[src/rtl/apb_requester.sv]
// apb_requester: single-transfer APB master (SETUP then ACCESS) behind a valid/ready command port.
// Define APB_TIMEOUT_EN to abort ACCESS phases that stall for TIMEOUT_CYCLES cycles.
module apb_requester #(
  parameter int ADDR_W         = 32,
  parameter int DATA_W         = 32,
  parameter int TIMEOUT_CYCLES = 16
) (
  input  logic              pclk,
  input  logic              prstn,
  input  logic              cmd_valid,
  output logic              cmd_ready,
  input  logic              cmd_write,
  input  logic [ADDR_W-1:0] cmd_addr,
  input  logic [DATA_W-1:0] cmd_wdata,
  output logic              rsp_valid,
  output logic [DATA_W-1:0] rsp_rdata,
  output logic              rsp_err,
  output logic              psel,
  output logic              penable,
  output logic              pwrite,
  output logic [ADDR_W-1:0] paddr,
  output logic [DATA_W-1:0] pwdata,
  input  logic [DATA_W-1:0] prdata,
  input  logic              pready
);

  typedef enum logic [1:0] {
    ST_IDLE   = 2'd0,
    ST_SETUP  = 2'd1,
    ST_ACCESS = 2'd2
  } state_t;

  state_t            r_state;
  state_t            w_next;
  logic              w_accept;
  logic              w_done;
  logic              w_timeout;
  logic              r_pwrite;
  logic [ADDR_W-1:0] r_paddr;
  logic [DATA_W-1:0] r_pwdata;
  logic              r_rsp_valid;
  logic [DATA_W-1:0] r_rsp_rdata;

  if (TIMEOUT_CYCLES < 2) begin : g_bad_timeout
    $error("apb_requester: TIMEOUT_CYCLES must be >= 2");
  end

  assign cmd_ready = (r_state == ST_IDLE) && prstn;
  assign w_accept  = cmd_valid && cmd_ready;
  assign w_done    = (r_state == ST_ACCESS) && pready;

  // NOTE: state and data registers use non-blocking (<=) so every flop samples pre-edge values.
  always_ff @(posedge pclk) begin
    if (!prstn) r_state <= ST_IDLE;
    else        r_state <= w_next;
  end

  // NOTE: w_next gets a default before the case so no path leaves it unassigned (no latch).
  always_comb begin
    w_next = r_state;
    case (r_state)
      ST_IDLE:   if (w_accept) w_next = ST_SETUP;
      ST_SETUP:  w_next = ST_ACCESS;
      ST_ACCESS: if (w_done || w_timeout) w_next = ST_IDLE;
      default:   w_next = ST_IDLE;
    endcase
  end

  // Command capture and response register; pready completion wins over a same-edge timeout.
  always_ff @(posedge pclk) begin
    if (!prstn) begin
      r_pwrite    <= 1'b0;
      r_paddr     <= '0;
      r_pwdata    <= '0;
      r_rsp_valid <= 1'b0;
      r_rsp_rdata <= '0;
    end else begin
      r_rsp_valid <= 1'b0;
      if (w_accept) begin
        r_pwrite <= cmd_write;
        r_paddr  <= cmd_addr;
        r_pwdata <= cmd_wdata;
      end
      if (w_done) begin
        r_rsp_valid <= 1'b1;
        r_rsp_rdata <= r_pwrite ? '0 : prdata;
      end else if (w_timeout) begin
        r_rsp_valid <= 1'b1;
        r_rsp_rdata <= '0;
      end
    end
  end

`ifdef APB_TIMEOUT_EN
  localparam int CNT_W = $clog2(TIMEOUT_CYCLES);

  logic [CNT_W-1:0] r_cnt;
  logic             r_rsp_err;

  assign w_timeout = (r_state == ST_ACCESS) && !pready &&
                     (r_cnt == CNT_W'(TIMEOUT_CYCLES - 1));

  // r_cnt counts stalled ACCESS edges; it restarts during SETUP for each transfer.
  always_ff @(posedge pclk) begin
    if (!prstn) begin
      r_cnt     <= '0;
      r_rsp_err <= 1'b0;
    end else begin
      if (r_state == ST_SETUP)                 r_cnt <= '0;
      else if (r_state == ST_ACCESS && !pready) r_cnt <= r_cnt + 1'b1;
      if (w_done)         r_rsp_err <= 1'b0;
      else if (w_timeout) r_rsp_err <= 1'b1;
    end
  end

  assign rsp_err = r_rsp_err;
`else
  assign w_timeout = 1'b0;
  assign rsp_err   = 1'b0;
`endif

  assign psel      = (r_state != ST_IDLE);
  assign penable   = (r_state == ST_ACCESS);
  assign pwrite    = r_pwrite;
  assign paddr     = r_paddr;
  assign pwdata    = r_pwdata;
  assign rsp_valid = r_rsp_valid;
  assign rsp_rdata = r_rsp_rdata;

endmodule

[config.mk]
export PLATFORM = ihp-sg13g2
export DESIGN_NAME = apb_requester
export DESIGN_NICKNAME = d
export VERILOG_FILES = /design/src/rtl/apb_requester.sv
export SDC_FILE = /design/constraint.sdc
export NUM_CORES = 1
export LEC_CHECK = 0
export ABC_AREA = 1
export ABC_CLOCK_PERIOD_IN_PS = 1250
export BUFFER_PORTS_ARGS = -buffer_cell sg13g2_buf_2
export CAP_MARGIN = 40
export CORE_UTILIZATION = 45
export CTS_CLUSTER_SIZE = 5
export DETAILED_ROUTE_END_ITERATION = 6
export MAX_ROUTING_LAYER = Metal4
export PLACE_DENSITY = 0.78
export SLEW_MARGIN = 15
export SYNTH_ARGS = -nofsm -noshare
export SYNTH_HDL_FRONTEND = slang
export SYNTH_SLANG_ARGS = --single-unit
[constraint.sdc]
create_clock -name pclk -period 1.25 [get_ports pclk]
set_input_delay 0.1875 -clock pclk [delete_from_list [all_inputs] [get_ports pclk]]
set_output_delay 0.1875 -clock pclk [all_outputs]
set_load 0.01 [all_outputs]
[ihp-sg13g2_excerpts/config.mk]
# Excerpt of ihp-sg13g2/config.mk
# The design's config.mk overrides what is set with ?=.
export DONT_USE_CELLS += \
sg13g2_lgcp_1 \
sg13g2_sighold \
sg13g2_slgcp_1 \
sg13g2_dfrbp_2
export MIN_ROUTING_LAYER    ?= Metal2
export MAX_ROUTING_LAYER    ?= Metal5
[ihp-sg13g2_excerpts/tech.lef]
# Excerpt of ihp-sg13g2/lef/sg13g2_tech.lef
LAYER Metal2
  TYPE ROUTING ;
  DIRECTION VERTICAL ;
  PITCH 0.48 ;
  WIDTH 0.20 ;
END Metal2
LAYER Metal3
  TYPE ROUTING ;
  DIRECTION HORIZONTAL ;
  PITCH 0.42 ;
  WIDTH 0.20 ;
END Metal3
LAYER Metal4
  TYPE ROUTING ;
  DIRECTION VERTICAL ;
  PITCH 0.48 ;
  WIDTH 0.20 ;
END Metal4
LAYER Metal5
  TYPE ROUTING ;
  DIRECTION HORIZONTAL ;
  PITCH 0.42 ;
  WIDTH 0.20 ;
END Metal5
# Excerpt of ihp-sg13g2/lef/sg13g2_stdcell.lef
SITE CoreSite
  CLASS CORE ;
  SIZE 0.48 BY 3.78 ;
END CoreSite
[ihp-sg13g2_excerpts/setRC.tcl]
# Excerpt of ihp-sg13g2/setRC.tcl
# Resistance in kohm and capacitance in pF, per um of wire. Final timing uses extracted values instead.
set_layer_rc -layer Metal2 -resistance 2.53519E-03 -capacitance 1.69121E-04
set_layer_rc -layer Metal3 -resistance 1.54329E-03 -capacitance 1.82832E-04
set_layer_rc -layer Metal4 -resistance 6.31424E-04 -capacitance 1.66454E-04
set_layer_rc -layer Metal5 -resistance 6.84051E-04 -capacitance 8.57431E-05
set_wire_rc -signal -resistance 2.07259E-03 -capacitance 1.73072E-04
set_wire_rc -clock -resistance 2.48603E-03 -capacitance 1.44812E-04
[ihp-sg13g2_excerpts/cells.lib]
/* Excerpt of the cell library that the flow read, with its values unchanged. It holds, for a
   selection of cell families, the type with the most total area after synthesis of run 1. Some
   cells of the worst setup path after layout of run 1 are included. Some of that path's arcs have
   their delay table, in full. Other cells, attributes and tables are omitted. */
/* ihp-sg13g2/lib/sg13g2_stdcell_typ_1p20V_25C.lib */
library (sg13g2_stdcell_typ_1p20V_25C) {
  delay_model : table_lookup;
  capacitive_load_unit (1,pf);
  leakage_power_unit : "1pW";
  time_unit : "1ns";
  voltage_unit : "1V";
  input_threshold_pct_fall : 50;
  input_threshold_pct_rise : 50;
  nom_temperature : 25;
  nom_voltage : 1.2;
  output_threshold_pct_fall : 50;
  output_threshold_pct_rise : 50;
  slew_lower_threshold_pct_fall : 20;
  slew_lower_threshold_pct_rise : 20;
  slew_upper_threshold_pct_fall : 80;
  slew_upper_threshold_pct_rise : 80;
  operating_conditions (sg13g2_stdcell_typ_1p20V_25C) {
    process : 1;
    temperature : 25;
    voltage : 1.2;
  }
  lu_table_template (TIMING_DELAY_7x7ds1) {
    variable_1 : input_net_transition;
    variable_2 : total_output_net_capacitance;
  }
  cell (sg13g2_buf_1) {
    area : 7.2576;
    pin (X) {
      direction : "output";
      function : "A";
      timing () {
        related_pin : "A";
        timing_sense : positive_unate;
        timing_type : combinational;
        cell_fall (TIMING_DELAY_7x7ds1) {
          index_1 ("0.0186, 0.0966, 0.174, 0.3294, 0.6408, 1.263, 2.5074");
          index_2 ("0.001, 0.0234, 0.039, 0.0648, 0.108, 0.18, 0.3");
          values ( \
            "0.0526983, 0.107891, 0.142774, 0.200168, 0.296146, 0.455843, 0.722237", \
            "0.0854813, 0.142136, 0.177085, 0.234525, 0.330515, 0.491617, 0.756459", \
            "0.105421, 0.163464, 0.198522, 0.256115, 0.352066, 0.511884, 0.778005", \
            "0.132725, 0.194589, 0.229552, 0.287209, 0.383192, 0.54323, 0.809102", \
            "0.16867, 0.237272, 0.27227, 0.32979, 0.425438, 0.585066, 0.851331", \
            "0.212305, 0.292907, 0.329177, 0.387075, 0.482603, 0.641712, 0.908017", \
            "0.262584, 0.362418, 0.402889, 0.463657, 0.559591, 0.719389, 0.985341" \
          );
        }
      }
    }
    pin (A) {
      direction : "input";
      capacitance : 0.00226339;
      rise_capacitance : 0.00229273;
      fall_capacitance : 0.00223405;
    }
  }
  cell (sg13g2_dfrbpq_1) {
    area : 48.9888;
    cell_leakage_power : 510.516;
    pin (Q) {
      direction : "output";
      function : "IQ";
      timing () {
        related_pin : "CLK";
        timing_sense : non_unate;
        timing_type : rising_edge;
        cell_fall (TIMING_DELAY_7x7ds1) {
          index_1 ("0.0186, 0.0966, 0.174, 0.3294, 0.6408, 1.263, 2.5074");
          index_2 ("0.001, 0.0234, 0.039, 0.0648, 0.108, 0.18, 0.3");
          values ( \
            "0.154285, 0.209118, 0.243731, 0.300859, 0.396453, 0.555453, 0.820278", \
            "0.191894, 0.246853, 0.281603, 0.338701, 0.434144, 0.593605, 0.857955", \
            "0.217177, 0.272107, 0.306819, 0.363899, 0.459339, 0.618299, 0.883161", \
            "0.253708, 0.308658, 0.343414, 0.400468, 0.495945, 0.654813, 0.919667", \
            "0.304544, 0.359502, 0.394272, 0.451322, 0.546755, 0.705678, 0.97054", \
            "0.373717, 0.428682, 0.463415, 0.520528, 0.615938, 0.774976, 1.03977", \
            "0.460282, 0.51517, 0.549932, 0.607023, 0.702482, 0.861511, 1.12629" \
          );
        }
      }
    }
    pin (CLK) {
      direction : "input";
      capacitance : 0.00276968;
      rise_capacitance : 0.00296935;
      fall_capacitance : 0.00253673;
    }
    pin (D) {
      direction : "input";
      capacitance : 0.00141962;
      rise_capacitance : 0.00140953;
      fall_capacitance : 0.00142972;
    }
    pin (RESET_B) {
      direction : "input";
      capacitance : 0.00508666;
      rise_capacitance : 0.00509659;
      fall_capacitance : 0.00507838;
    }
    ff (IQ,IQN) {
      clear : "RESET_B'";
      clocked_on : "CLK";
      next_state : "D";
    }
  }
  cell (sg13g2_nand2_1) {
    area : 7.2576;
    cell_leakage_power : 81.2456;
    pin (Y) {
      direction : "output";
      function : "!(A*B)";
      timing () {
        related_pin : "A";
        timing_sense : negative_unate;
        timing_type : combinational;
        cell_fall (TIMING_DELAY_7x7ds1) {
          index_1 ("0.0186, 0.0966, 0.174, 0.3294, 0.6408, 1.263, 2.5074");
          index_2 ("0.001, 0.0234, 0.039, 0.0648, 0.108, 0.18, 0.3");
          values ( \
            "0.0301493, 0.124142, 0.187883, 0.29313, 0.469409, 0.762919, 1.25192", \
            "0.0529312, 0.165599, 0.230177, 0.335584, 0.511926, 0.805905, 1.2946", \
            "0.0657727, 0.201198, 0.27019, 0.377409, 0.55381, 0.84744, 1.33675", \
            "0.083334, 0.257155, 0.338092, 0.455491, 0.636576, 0.930417, 1.41947", \
            "0.108238, 0.339725, 0.442995, 0.58445, 0.789091, 1.09727, 1.58804", \
            "0.142924, 0.458353, 0.594399, 0.778627, 1.03151, 1.38982, 1.91688", \
            "0.191579, 0.617376, 0.80621, 1.05328, 1.38733, 1.84044, 2.47157" \
          );
        }
      }
    }
    pin (A) {
      direction : "input";
      capacitance : 0.00288593;
      rise_capacitance : 0.00292764;
      fall_capacitance : 0.00284422;
    }
    pin (B) {
      direction : "input";
      capacitance : 0.00297812;
      rise_capacitance : 0.00309603;
      fall_capacitance : 0.0028602;
    }
  }
  cell (sg13g2_nor2b_1) {
    area : 9.072;
    cell_leakage_power : 130.258;
    pin (Y) {
      direction : "output";
      function : "!(A+!B_N)";
    }
    pin (A) {
      direction : "input";
      capacitance : 0.00292348;
      rise_capacitance : 0.00299738;
      fall_capacitance : 0.00284958;
    }
    pin (B_N) {
      direction : "input";
      capacitance : 0.00226593;
      rise_capacitance : 0.00229613;
      fall_capacitance : 0.00223574;
    }
  }
}
======== Use of the excerpt's cells after synthesis of run 1 ========
instances and area
  library cell      count  area of all instances (um^2)
  dfrbpq_1          100    4898.9
  nand2_1           195    1415.2
  nor2b_1           33     299.4
  buf_1             21     152.4
  other types (12)  209    2113.8
  total             558    8879.7

======== Worst setup path after layout of run 1, arc by arc ========
With extracted wires. A load is pins plus wire; the timer also models wire resistance, so a delay can differ from the table's value at that load.
launch
  kind .................................... flip-flop to flip-flop
  clock arrival at the launching flip-flop .. 0.2903 ns
arcs
  library cell  arc       transitions   wire delay to the input (ns)  slew at the input (ns)  output load (pF)  cell delay (ns)  output arrival (ns)
  dfrbpq_1      CLK to Q  rise to fall  0.0000                        0.0285                  0.0179            0.2003           0.4905
  nor2_2        B to Y    fall to rise  0.0001                        0.0626                  0.0349            0.1522           0.6428
  nand3_1       A to Y    rise to fall  0.0006                        0.1587                  0.0115            0.1586           0.8020
  buf_1         A to X    fall to fall  0.0001                        0.1325                  0.0352            0.1778           0.9800
  buf_1         A to X    fall to fall  0.0012                        0.1153                  0.0349            0.1727           1.1539
  nand2b_1      B to Y    fall to rise  0.0005                        0.1138                  0.0072            0.0792           1.2336
  nand2_1       A to Y    rise to fall  0.0001                        0.0590                  0.0036            0.0540           1.2877
end of the path
  data arrival time ....................... 1.2878 ns
  required time ........................... 1.4236 ns
  path slack .............................. 0.1359 ns

==> flow_summary.yaml, run 1 <==
placement:
  dp_hpwl_um: 17540
  gp_congestion: 0.7120
  pre_cts_slack_ns: 0.09762
  placed_area_um2: 11500
  dp.cells: 888
  io_buffers: 201
timing:
  fin_skew_ns: 0.001980
  drv_fanout: 1
  worstMarginPinSlew_ns: 0.2369
  setup_ws_ns: 0.1359
  finalSetupViolCount: 0
  hold_ws_ns: 0.07074
  rsz0062_at_grt: "no"
  slew_headroom_pct: 90.55
  period_needed_ns: 1.114
  drv_slew: 0
  hold_violations: 0
  fin_crit_sh_pct: 89.13
  setup-tns-final_ns: 0
  clock.fmax_mhz: 897.6
clock_network:
  cts_tree: "built"
  ctsLongestPathBuffers: 2
  clkSinkCount: 100
  insertion_delay_ns: 0.29
  hold_buffers: 0
  htreeDepth: 4
  cts_made_buffers: 17
  clock-root-buffer: "buf_8"
  clk_pin_slew_ns: 0.03
finish:
  diodes: 0
  drive_gt1_share_pct: 25.19
  area_growth_pct: 38.66
  fillers: 1008
  mostFrequentLayoutCell: "buf_2"
  stdcell_count: 917
  finalInstanceArea_um2: 12310
  nets: 1008
  final_cell_mix: "buf_2, nand2_1, dfrbpq_1, tiehi, buf_1"
  utilization_pct: 64.55
floorplanning:
  coreArea_um2: 19070
  row_count: 36
  initial_utilization_pct: 46.56
  tap_cells: 0
  die_w_um: 175.5
  fp.dieH_um: 175.5
  io_pins: 203
  die_area_um2: 30790
setup_path:
  critPathArrivalTime_ns: 1.29
  cp-start-kind: "flop"
  cp_common_cell: "buf_1"
  path_class: "reg2reg"
  crit_fanout: 8
  end_kind: "flop"
  crit_path_top_delay_cell: "dfrbpq_1"
  cp_cell_sequence: "nor2_2 -> nand3_1 -> buf_1 -> buf_1 -> nand2b_1 -> nand2_1"
  required_ns: 1.42
  critical_path.max_stage_delay_ns: 0.20
  startpoint: "r_state[0]"
  r2r-start: "r_state[0]"
route:
  drt-total-wl_um: 21060
  metal4WireLength_um: 219
  drt.antenna.violating_nets: 0
  drc: 0
  routedWlPerCell_um: 22.97
  via_count: 4574
  routed-wl-metal3_um: 9748
  dr.pass1.iters: 4
  via_per_inst: 4.988
  drt_iter0_drc: 201
  highest_layer: "Metal4"
  wl_metal2_um: 11090
outcome:
  violations: "fanout limit"
  status: "finished, violations left"
global_routing:
  antenna_found_initial: 0
  gr-total-overflow: 0
  grt_pass1_wl_um: 32200
  grt_max_degree: 17
  grt_pass1_vias: 4828
  grt_usage_pct: 12.79
yosys:
  synth_seq_cells: 100
  syn-cell-area_um2: 8880
  synth-warning-count: 1
  synth.distinct_cells: 16
  avgSynthCellArea_um2: 15.91
  ys_seq_area_share_pct: 55.17
  synth_cells: 558
power_and_ir_drop:
  p_per_area_nw_per_um2: 668.6
  vdd_drop_max_mv: 19.98
  p_leak_nw: 495.8
  p_total_mw: 8.232
worst_hold_path:
  min_from: "cmd_addr[3]"
  min_path_type: "in2reg"
flow_run:
  maxCapViolations: 0
==> worst paths after layout <==
path                            depth (start not counted)  slack, ns             to
worst min-delay path                                    3       0.07       paddr[3]
worst max-delay path                                    6       0.14     pwdata[29]
worst min register to register                          2       0.30  rsp_rdata[23]
worst max register to register                          6       0.14     pwdata[29]
==> per-layer routing <==
layer,vias up,global-route usage (%)
Metal1,2500,-
Metal4,0,0.02932
Metal5,-,-
Metal2,2024,22.83
Metal3,50,14.89
==> final cells by class <==
class / count / area (um2) / area share [%]
Clock buffer: 17 / 749.3 / 6.086
Clock inverter: 12 / 65.32 / 0.5305
Sequential cell: 100 / 4899 / 39.79
Multi-Input combinational cell: 397 / 3364 / 27.32
Tie cell: 101 / 733.0 / 5.953
Timing Repair Buffer: 285 / 2475 / 20.10
Inverter: 5 / 27.22 / 0.2210
==> logic make-up (layout without fill, tap and decap cells) <==
family / count (synthesis) / after routing / share of synthesized area, %
buffers and inverters: 59 / 319 / 6.784
other: 2 / 101 / 0.1635
AOI/OAI and AO/OA: 1 / 1 / 0.1022
DFF: 100 / 100 / 55.17
and+or+nand+nor: 396 / 396 / 37.78
==> sequential cells by signal, summed over array words and instances (netlist names) <==
name	cells
pwrite	1
rsp_rdata	32
rsp_valid	1
pwdata	32
paddr	32
r_state	2
==> cell usage after synthesis <==
cell type	n	area share, %
buf_4	4	0.65
buf_2	22	2.2
tiehi	1	0.082
dfrbpq_1	100	55
a21oi_1	1	0.10
nor2_2	1	0.12
nand2b_1	66	6.7
nand2_1	195	16
nor2b_1	33	3.4
inv_1	5	0.31
tielo	1	0.082
nand4_1	65	8.0
buf_8	7	1.9
nand3_1	34	3.5
buf_1	21	1.7
nor2_1	2	0.16
==> power by group <==
group	internal, mW	total, mW	switching, mW
Combinational	0.324	0.715	0.391
Clock	1.94	2.90	0.956
Sequential	4.55	4.62	0.0632
Total	6.82	8.23	1.41
==> timing repair <==
| action | 4_1_cts | 5_1_grt |
|---|---|---|
| hold endpoints to repair | 0 | 0 |
| gates resized for setup | 0 | 1 |
| endpoints found under the setup margin | 0 | 5 |
| setup buffers | 0 | 0 |
==> worst max-delay path, delay by kind of cell (launching register included) <==
family | cells | cell delay, ns
and+or+nand+nor | 4 | 0.44
DFF | 1 | 0.20
buffers and inverters | 2 | 0.35
No activity file was read; power rests on OpenSTA's default activity.
==> inputs of run 2 (changes only) <==
RECOVER_POWER = 50   (was unset)
==> flow_summary.yaml, run 2 (synthesis results as in run 1) <==
worst_hold_path:
  min_path_type: "in2reg"
  min_from: "cmd_addr[3]"
power_and_ir_drop:
  vdd_drop_max_mv: 19.92
  p_leak_nw: 492.2
  p_total_mw: 8.194
  p_per_area_nw_per_um2: 675.3
global_routing:
  grt_pass1_vias: 4828
  gr-total-overflow: 0
  grt_max_degree: 17
  grt_usage_pct: 12.79
  grt_pass1_wl_um: 32200
  antenna_found_initial: 0
outcome:
  violations: "fanout limit"
  status: "finished, violations left"
timing:
  slew_headroom_pct: 90.46
  hold_violations: 0
  clock.fmax_mhz: 892.9
  fin_skew_ns: 0.001835
  worstMarginPinSlew_ns: 0.2392
  drv_fanout: 1
  rsz0062_at_grt: "no"
  drv_slew: 0
  fin_crit_sh_pct: 89.60
  setup-tns-final_ns: 0
  finalSetupViolCount: 0
  period_needed_ns: 1.120
placement:
  placed_area_um2: 11500
  dp.cells: 888
  io_buffers: 201
  gp_congestion: 0.7120
  dp_hpwl_um: 17540
finish:
  register_area_um2: 4899
  nets: 1008
  area_growth_pct: 36.66
  stdcell_count: 917
  multi_input_area_um2: 3364
  drive_gt1_share_pct: 14.50
  finalInstanceArea_um2: 12130
  final_cell_mix: "nand2_1, buf_1, buf_2"
  mostFrequentLayoutCell: "nand2_1"
  fillers: 1064
  diodes: 0
setup_path:
  critPathArrivalTime_ns: 1.29
  r2r-start: "r_state[0]"
  startpoint: "r_state[0]"
  path_class: "reg2reg"
  cp-start-kind: "flop"
  end_kind: "flop"
  critical_path.max_stage_delay_ns: 0.20
  cp_top_family: "simple AND/OR/NAND/NOR gates"
  crit_fanout: 8
  cp_cell_sequence: "nor2_2 -> nand3_1 -> buf_1 -> buf_1 -> nand2b_1 -> nand2_1"
  cp_common_cell: "buf_1"
  crit_path_top_delay_cell: "dfrbpq_1"
  path_buf_inv: 2
  required_ns: 1.42
clock_network:
  clkSinkCount: 100
  cts_resized: 0
  clock-root-buffer: "buf_8"
  insertion_delay_ns: 0.29
  cts_tree: "built"
  cts_setup_buffers: 0
  cts_made_buffers: 17
  hold_buffers: 0
  clk_pin_slew_ns: 0.03
  ctsLongestPathBuffers: 2
  htreeDepth: 4
floorplanning:
  die_area_um2: 30790
  fp.dieH_um: 175.5
  row_count: 36
  coreArea_um2: 19070
  die_w_um: 175.5
  io_pins: 203
  tap_cells: 0
  initial_utilization_pct: 46.56
route:
  routedWlPerCell_um: 22.83
  dr.pass1.iters: 4
  via_count: 4541
  drt_iter0_drc: 206
  drc: 0
  drt-total-wl_um: 20930
  via_per_inst: 4.952
  drt.antenna.violating_nets: 0
flow_run:
  maxCapViolations: 0
run 2: cell count changes in the layout (fill, tap and decap cells not counted):
| cell | change |
|---|---|
| buf_1 | +98 |
| buf_2 | -98 |
run 2: layout make-up:
type | instances | area share, %
clock buffer | 17 | 6.175
clock inverter | 12 | 0.5383
inverter | 5 | 0.2243
multi-input combinational | 397 | 27.72
sequential | 100 | 40.37
tie | 101 | 6.041
timing repair buffer | 285 | 18.93
run 2: worst reg2reg max path, stage delays in order, from the launching register on:
cell and delay, ns:
dfrbpq_1 0.20, nor2_2 0.15, nand3_1 0.16, buf_1 0.18, buf_1 0.18, nand2b_1 0.08, nand2_1 0.06
run 2: worst paths after layout:
path / to / cells after the start / slack (ns)
hold reg to reg: rsp_rdata[30] / 2 / 0.30
setup reg to reg: pwdata[29] / 6 / 0.13
hold / removal: paddr[3] / 3 / 0.07
setup / recovery: pwdata[29] / 6 / 0.13
run 2: power breakdown:
part | switching [mW] | internal [mW] | total (mW)
logic | 0.389 | 0.291 | 0.680
registers | 0.0604 | 4.55 | 4.61
clock network | 0.956 | 1.94 | 2.90
run 2: metal layers:
metal | routed length, um | track usage [%] | vias to the layer above | share of wire, %
Metal3 | 9649 | 14.89 | 47 | 46
Metal1 | - | - | 2503 | -
Metal2 | 11030 | 22.83 | 1991 | 53
Metal4 | 255 | 0.02932 | 0 | 1.2
Metal5 | 0 | - | - | 0
run 2: metrics by stage:
step                      worst slack (ns)  hold WS (ns)  util (%)
after floorplan                     0.3999        0.2962         -
after global placement              0.1451        0.2854     60.27
after detailed placement           0.09762        0.2910     60.27
after CTS                          0.09479       0.04755     64.55
after global routing              0.002532       0.04754     63.62
final                               0.1300       0.07071     63.62
==> inputs of run 3 (changes only) <==
CORE_ASPECT_RATIO = 1.75   (was unset)
PLACE_DENSITY = 0.8   (was 0.78)
==> flow_summary.yaml, run 3 (synthesis results as in run 1) <==
setup_path:
  rr_worst_depth: 8
  path_buf_inv: 3
  r2r-end: "rsp_rdata[22]"
  cp_top_family: "buffers and inverters"
  r2r_setup_slack_ns: 0.17
  critPathArrivalTime_ns: 0.94
  cp-start-kind: "flop"
  r2r-start: "r_state[0]"
  end_kind: "primary output"
  path_class: "reg2out"
  crit_fanout: 7
  cp_cell_sequence: "nor2_2 -> buf_4 -> inv_1 -> nor2_1 -> buf_2"
  crit_path_top_delay_cell: "dfrbpq_1"
  critical_path.max_stage_delay_ns: 0.20
  required_ns: 1.06
  startpoint: "r_state[0]"
timing:
  period_needed_ns: 1.128
  fin_skew_ns: 0.005940
  drv_fanout: 1
  rsz0062_at_grt: "no"
  setup_ws_ns: 0.1222
  hold_violations: 0
  slew_headroom_pct: 91.98
  setup-tns-final_ns: 0
  worstMarginPinSlew_ns: 0.2010
  drv_slew: 0
  clock.fmax_mhz: 886.7
  finalSetupViolCount: 0
  fin_crit_sh_pct: 90.23
  hold_ws_ns: 0.06492
placement:
  pre_cts_slack_ns: 0.1438
  placed_area_um2: 11510
  gp_congestion: 0.7229
  io_buffers: 201
  dp_hpwl_um: 17340
finish:
  fillers: 1089
  finalInstanceArea_um2: 12150
  diodes: 0
  nets: 1009
  multi_input_area_um2: 3364
  drive_gt1_share_pct: 14.27
  register_area_um2: 4899
  mostFrequentLayoutCell: "nand2_1"
  final_cell_mix: "nand2_1, buf_1, buf_2"
  area_growth_pct: 36.86
route:
  via_count: 4561
  wl_metal2_um: 10810
  drt-total-wl_um: 20890
  routedWlPerCell_um: 22.75
  drc: 0
  drt.antenna.violating_nets: 0
  metal4WireLength_um: 442
  via_per_inst: 4.968
  drt_iter0_drc: 246
  routed-wl-metal3_um: 9632
  dr.pass1.iters: 4
floorplanning:
  die_area_um2: 31180
  coreArea_um2: 19160
  io_pins: 203
  fp.dieH_um: 220.8
  initial_utilization_pct: 46.34
  row_count: 48
  die_w_um: 141.2
  tap_cells: 0
clock_network:
  cts_tree: "built"
  ctsLongestPathBuffers: 2
  insertion_delay_ns: 0.30
  clock-root-buffer: "buf_8"
  htreeDepth: 4
  cts_made_buffers: 17
  clk_pin_slew_ns: 0.03
  clkSinkCount: 100
worst_hold_path:
  min_from: "cmd_addr[5]"
  min_path_type: "in2reg"
  hold_end: "paddr[5]"
  whs_path_depth: 3
global_routing:
  metal3_usage_pct: 14.66
  grt_usage_pct: 12.78
  grt_most_used_layer: "Metal2"
  grtUsagemetal2_pct: 22.86
  gr-total-overflow: 0
  use_metal4_pct: 0.2800
  grt_max_degree: 17
  antenna_found_initial: 0
  grt_pass1_wl_um: 32080
  grt_pass1_vias: 4713
outcome:
  violations: "fanout limit"
  status: "finished, violations left"
power_and_ir_drop:
  p_per_area_nw_per_um2: 676.1
  p_leak_nw: 490.3
  p_total_mw: 8.217
  vdd_drop_max_mv: 12.93
flow_run:
  maxCapViolations: 0
-- run 3: changes by cell type in the layout (fill, tap and decap cells not counted), sizes merged --
cell	previous run	this run
buf	302	303
-- run 3: how the worst max path moves through the flow --
| stage | end | cells after the start | slack, ns |
|---|---|---|---|
| 2_1_floorplan | cmd_ready | 5 | 0.40 |
| 3_3_place_gp | paddr[19] | 6 | 0.16 |
| 3_5_place_dp | paddr[19] | 6 | 0.14 |
| 4_1_cts | cmd_ready | 5 | 0.02 |
| 5_1_grt | cmd_ready | 5 | 0.0008 |
| 6_report | cmd_ready | 5 | 0.12 |
-- run 3: stage by stage --
stage          std cells  utilization (%)
6_report             918            63.43
5_1_grt              918            63.43
4_1_cts              916            64.32
3_5_place_dp         887            60.07
3_3_place_gp         887            60.07
2_1_floorplan        657                -
-- run 3: power breakdown --
part           switching, mW  internal, mW
Sequential            0.0568          4.55
Clock                  0.974          1.94
Combinational          0.394         0.293
-- run 3: timing repair --
action | in CTS | in global routing
endpoints found under the setup margin | 0 | 2
gates resized for setup | 0 | 2
setup buffers | 0 | 2
hold buffers | 0 | 0
-- run 3: final cells by class --
cell class                      count  area share (%)
Tie cell                          101           6.032
Clock buffer                       17           6.166
Timing Repair Buffer              286           19.05
Sequential cell                   100           40.31
Inverter                            5          0.2239
Clock inverter                     12          0.5375
Multi-Input combinational cell    397           27.68
-- run 3: metal layers --
metal,share of wire (%),vias up
Metal4,2.1,0
Metal3,46,89
Metal5,0,-
Metal2,52,1963
Metal1,-,2509
-- run 3: worst min-delay path: stages --
cell,delay (ns)
buf_2,0.06
nand4_1,0.04
nand2_1,0.04
